**config.mk**
```make
export PLATFORM = ihp-sg13g2
export DESIGN_NAME = mem_port_arbiter_rv32
export DESIGN_NICKNAME = d
export VERILOG_FILES = /design/src/rtl/mem_port_arbiter_rv32.sv
export SDC_FILE = /design/constraint.sdc
export NUM_CORES = 1
export LEC_CHECK = 0
export BUFFER_PORTS_ARGS = -buffer_cell sg13g2_buf_2
export CORE_MARGIN = 35
export CORE_UTILIZATION = 30
export CTS_CLUSTER_SIZE = 6
export DETAILED_ROUTE_END_ITERATION = 8
export PLACE_DENSITY = 0.6
export SLEW_MARGIN = 20
export SYNTH_ARGS = -nofsm -noshare
export SYNTH_HDL_FRONTEND = slang
export SYNTH_SLANG_ARGS = --single-unit
```
**constraint.sdc**
```tcl
create_clock -name iCLK -period 1.8 [get_ports iCLK]
set_input_delay 0.18 -clock iCLK [delete_from_list [all_inputs] [get_ports iCLK]]
set_output_delay 0.18 -clock iCLK [all_outputs]
set_load 0.02 [all_outputs]
```
**src/rtl/mem_port_arbiter_rv32.sv**
```systemverilog
// Shares one memory port between instruction fetch and the MEM stage.
// Data has priority; a streak limit keeps fetch from starving. All outputs registered.
module mem_port_arbiter_rv32 #(
  parameter int TIMEOUT     = 16,
  parameter int MAX_DSTREAK = 4
) (
  input  logic        iCLK,
  input  logic        iRST,
  input  logic        iIFREQ,
  input  logic [29:0] iIFADDR,
  output logic [31:0] oIFRDATA,
  output logic        oIFDONE,
  output logic        oIFERR,
  input  logic        iDREQ,
  input  logic        iDRW,
  input  logic [31:0] iDADDR,
  input  logic [1:0]  iDSIZE,
  input  logic [31:0] iDWDATA,
  output logic [31:0] oDRDATA,
  output logic        oDDONE,
  output logic        oDERR,
  output logic        oMREQ,
  output logic        oMRW,
  output logic [31:0] oMADDR,
  output logic [31:0] oMWDATA,
  output logic [3:0]  oMBE,
  input  logic [31:0] iMRDATA,
  input  logic        iMRDY,
  output logic        oBUSY
);

  typedef enum logic [1:0] {IDLE, BUS_I, BUS_D, RESP} stateT;

  localparam logic [7:0] TO_LAST    = 8'(TIMEOUT - 1);
  localparam logic [3:0] STREAK_MAX = 4'(MAX_DSTREAK);

  stateT      state;
  logic [7:0] toCnt;
  logic [3:0] streak;

  logic        accessBad;
  logic        grantI;
  logic        grantD;
  logic [3:0]  laneBe;
  logic [31:0] laneData;

  assign accessBad = (iDSIZE == 2'b11)
                   | ((iDSIZE == 2'b01) & iDADDR[0])
                   | ((iDSIZE == 2'b10) & (iDADDR[1:0] != 2'b00));

  // Fetch wins only when data is idle or data has used up its streak.
  assign grantI = iIFREQ & (~iDREQ | (streak == STREAK_MAX));
  assign grantD = iDREQ & ~grantI;

  genvar gi;
  generate
    for (gi = 0; gi < 4; gi++) begin : gLane
      localparam logic [1:0] LANE = 2'(gi);
      assign laneBe[gi] = (iDSIZE == 2'b00) ? (iDADDR[1:0] == LANE) :
                          (iDSIZE == 2'b01) ? (iDADDR[1] == LANE[1]) : 1'b1;
      assign laneData[gi*8 +: 8] = (iDSIZE == 2'b00) ? iDWDATA[7:0] :
                                   (iDSIZE == 2'b01) ? iDWDATA[(gi%2)*8 +: 8] :
                                                       iDWDATA[gi*8 +: 8];
    end
  endgenerate

  always_ff @(posedge iCLK) begin
    if (iRST) begin
      state    <= IDLE;
      toCnt    <= 8'd0;
      streak   <= 4'd0;
      oIFRDATA <= 32'd0;
      oIFDONE  <= 1'b0;
      oIFERR   <= 1'b0;
      oDRDATA  <= 32'd0;
      oDDONE   <= 1'b0;
      oDERR    <= 1'b0;
      oMREQ    <= 1'b0;
      oMRW     <= 1'b0;
      oMADDR   <= 32'd0;
      oMWDATA  <= 32'd0;
      oMBE     <= 4'd0;
      oBUSY    <= 1'b0;
    end else begin
      oIFDONE <= 1'b0;
      oIFERR  <= 1'b0;
      oDDONE  <= 1'b0;
      oDERR   <= 1'b0;
      case (state)
        IDLE: begin
          if (grantI) begin
            state   <= BUS_I;
            streak  <= 4'd0;
            toCnt   <= 8'd0;
            oMREQ   <= 1'b1;
            oMRW    <= 1'b1;
            oMADDR  <= {iIFADDR, 2'b00};
            oMBE    <= 4'hF;
            oMWDATA <= 32'd0;
            oBUSY   <= 1'b1;
          end else if (grantD) begin
            oBUSY <= 1'b1;
            if (iIFREQ && (streak != STREAK_MAX)) begin
              streak <= streak + 4'd1;
            end
            // Bad accesses never touch the bus.
            if (accessBad) begin
              state   <= RESP;
              oDDONE  <= 1'b1;
              oDERR   <= 1'b1;
              oDRDATA <= 32'd0;
            end else begin
              state   <= BUS_D;
              toCnt   <= 8'd0;
              oMREQ   <= 1'b1;
              oMRW    <= iDRW;
              oMADDR  <= {iDADDR[31:2], 2'b00};
              oMBE    <= laneBe;
              oMWDATA <= laneData;
            end
          end
        end
        BUS_I, BUS_D: begin
          if (iMRDY || (toCnt == TO_LAST)) begin
            state   <= RESP;
            oMREQ   <= 1'b0;
            oMRW    <= 1'b0;
            oMADDR  <= 32'd0;
            oMWDATA <= 32'd0;
            oMBE    <= 4'd0;
            if (state == BUS_D) begin
              oDDONE  <= 1'b1;
              oDERR   <= ~iMRDY;
              oDRDATA <= iMRDY ? iMRDATA : 32'd0;
            end else begin
              oIFDONE  <= 1'b1;
              oIFERR   <= ~iMRDY;
              oIFRDATA <= iMRDY ? iMRDATA : 32'd0;
            end
          end else begin
            toCnt <= toCnt + 8'd1;
          end
        end
        RESP: begin
          state <= IDLE;
          oBUSY <= 1'b0;
        end
        default: begin
          state <= IDLE;
          oBUSY <= 1'b0;
        end
      endcase
    end
  end

endmodule

```
==> out/metrics.cfg <==
[status]
outcome=finished with violations
violations=max-fanout violations

[pwr]
power_frac_clock_pct=38.3
p_seq_share_pct=48.9
power.net_switching_mw=2.011
swShare_pct=20.00
p_per_area_mw_per_mm2=500.9
p_int_mw=8.044
ir_drop_mv=15.67
p_comb_share_pct=12.9
total_leakage_power_nw=1825

[cells_and_area]
diodes=0
layout.nets=1537
syn_to_final_growth_pct=37.76
drive_gt1_share_pct=24.40
final_cell_mix=buf_2 (286), dfrbpq_1 (151), tiehi (151)
final_common_cell=buf_2
post-route-util_pct=42.30

[routing]
vias_per_cell=5.265
drtAntennaViolNets=0
wl_metal2_mm=21.46
route.detailed.drc=0
num_vias=7424
drt_iter0_drc=347
firstDrtPassIters=4
wl_metal3_mm=19.57
wl_mm=41.29
route.metal4.wl_microns=264
routedWlPerCell_microns=29.29

[floorplan]
ios=273
initial_core_util_pct=30.70
row_count=57
dieArea_sq_mm=0.08434
tap_cells=0
die_w_microns=290.4
die_h_microns=290.4
core-area_sq_mm=0.04747

[timing]
drv_fanout=1
period_share_pct=85.75
skew_ns=0.006389
finalHoldViolations=0
fin_tns_setup_ns=0
maxSlewViolCount=0
max_freq_mhz=647.9
tightest_slew_ns=0.3315
fin_crit_ns=1.544
rsz0062_at_grt=no
setup_viol=0
slew_headroom_pct=86.78

[place]
hpwl_mm=34.04
place.gp.congestion=0.5787
port_buffers=270

[worst_setup_path]
worstSetupStartpointType=register
crit_fanout=8
cp-end-kind=register
worstPathArrival_ns=1.78
crit_type=register to register
critical_path_required_ns=2.04

[global_routing]
grt_pass1_vias=8020
grt_pass1_wl_mm=60.07
grt_overflow=0
antenna_found_initial=0
grt_max_degree=17
grt_usage_pct=6.317

[yosys]
ys_seq_area_share_pct=50.75
synth_cells=863
avgSynthCellArea_sq_um=16.89
ys_types=37
synth_warnings=1
synth_area_sq_mm=0.01458
ys_ff_latch=151
yosys_most_used_dff=dfrbpq_1

[clock_tree]
clock-sinks=151
cts_resized=0
cts_setup_buffers=0
root_buffer=buf_8
cts_buffers=49
path_clk_slew_ns=0.03
clock_latency_ns=0.37
cts_max_level=5
cts_buffer_depth=3
cts_tree=built

[hold_path]
hold_class=input port to register

[run]
max_cap_violations=0

[critical path, cell delays in order, from the launching register on]
cell and delay, ns:
dfrbpq_1 0.27, nor2_2 0.11, and2_1 0.16, a221oi_1 0.23, buf_2 0.18, buf_2 0.14
buf_1 0.16, nand3b_1 0.12, o21ai_1 0.05
[layer usage]
layer | global-route usage (%) | share of wire (%)
Metal2 | 14.74 | 52
Metal3 | 10.87 | 47
Metal4 | 0 | 0.64
Metal5 | 0 | 0
[logic make-up after synthesis]
kind of cell              synth area share [%]
other                                  0.09959
muxes                                    5.726
AOI/OAI and AO/OA                        12.44
and+or+nand+nor                          21.34
xor gates and xnor gates                0.6971
buffers and inverters                    8.951
DFF                                      50.75
[cell usage after synthesis, drive strengths merged, types with 7 or more instances]
cell type	number	area, sq um
a21o	8	103.4
a21oi	56	513.5
a221oi	7	101.6
buf	87	1109
dfrbpq	151	7397
inv	36	196.0
mux2	46	834.6
nand2	110	798.3
nand2b	9	81.65
nand3	65	589.7
nand3b	36	457.2
nand4	33	359.3
nor2	25	185.1
nor2b	43	393.7
o21ai	117	1061
[repair_timing]
item	CTS	global route
setup endpoints to repair	0	0
hold endpoints to repair	63	0
hold buffers	37	0
[final timing paths]
path / from / end / slack (ns) / depth (start not counted)
max: state[0]$_SDFFE_PP0P_ / oMWDATA[4]$_SDFFE_PP0P_ / 0.26 / 8
min: iDWDATA[2] / oMWDATA[2]$_SDFFE_PP0P_ / 0.02 / 3
max reg2reg: state[0]$_SDFFE_PP0P_ / oMWDATA[4]$_SDFFE_PP0P_ / 0.26 / 8
min reg2reg: oIFRDATA[12]$_SDFFE_PP0P_ / oIFRDATA[12]$_SDFFE_PP0P_ / 0.29 / 2
[per-stage QoR]
| step | instance area, sq um | worst slack, ns | cells | hold WS (ns) | total power [mW] |
|---|---|---|---|---|---|
| after global placement | 17920 | 0.2959 | 1315 | 0.2811 | 6.199 |
| final | 20080 | 0.2565 | 1410 | 0.02442 | 10.06 |
| after CTS | 20080 | 0.2429 | 1410 | 0.0003888 | 10.16 |
| after floorplan | 15670 | 0.5422 | 1014 | 0.2763 | 5.822 |
| after global routing | 20080 | 0.07987 | 1410 | 0.002491 | 10.44 |
| after detailed placement | 17920 | 0.2476 | 1315 | 0.2884 | 6.211 |
[state kept, by name (all words and copies together), names as in the netlist, 2 cells and up]
register  count
oIFRDATA     32
streak        4
state         2
oMADDR       30
oDRDATA      32
toCnt         8
oMBE          4
oMWDATA      32
[final cells by class]
cell class,instances,area [sq um]
Clock buffer,49,1504
Clock inverter,9,48.99
Fill cell,2950,27390
Inverter,36,196.0
Multi-Input combinational cell,587,5859
Sequential cell,151,7397
Tie cell,153,1110
Timing Repair Buffer,425,3963
[power groups by stage]
stage | Clock (mW) | Sequential [mW] | Combinational, mW
after floorplan | 0 | 5.04 | 0.778
after global placement | 0 | 4.95 | 1.25
after detailed placement | 0 | 4.95 | 1.26
after CTS | 3.93 | 4.92 | 1.31
after global routing | 4.08 | 4.93 | 1.43
final | 3.85 | 4.91 | 1.30
Power figures use the tool's default switching activity.
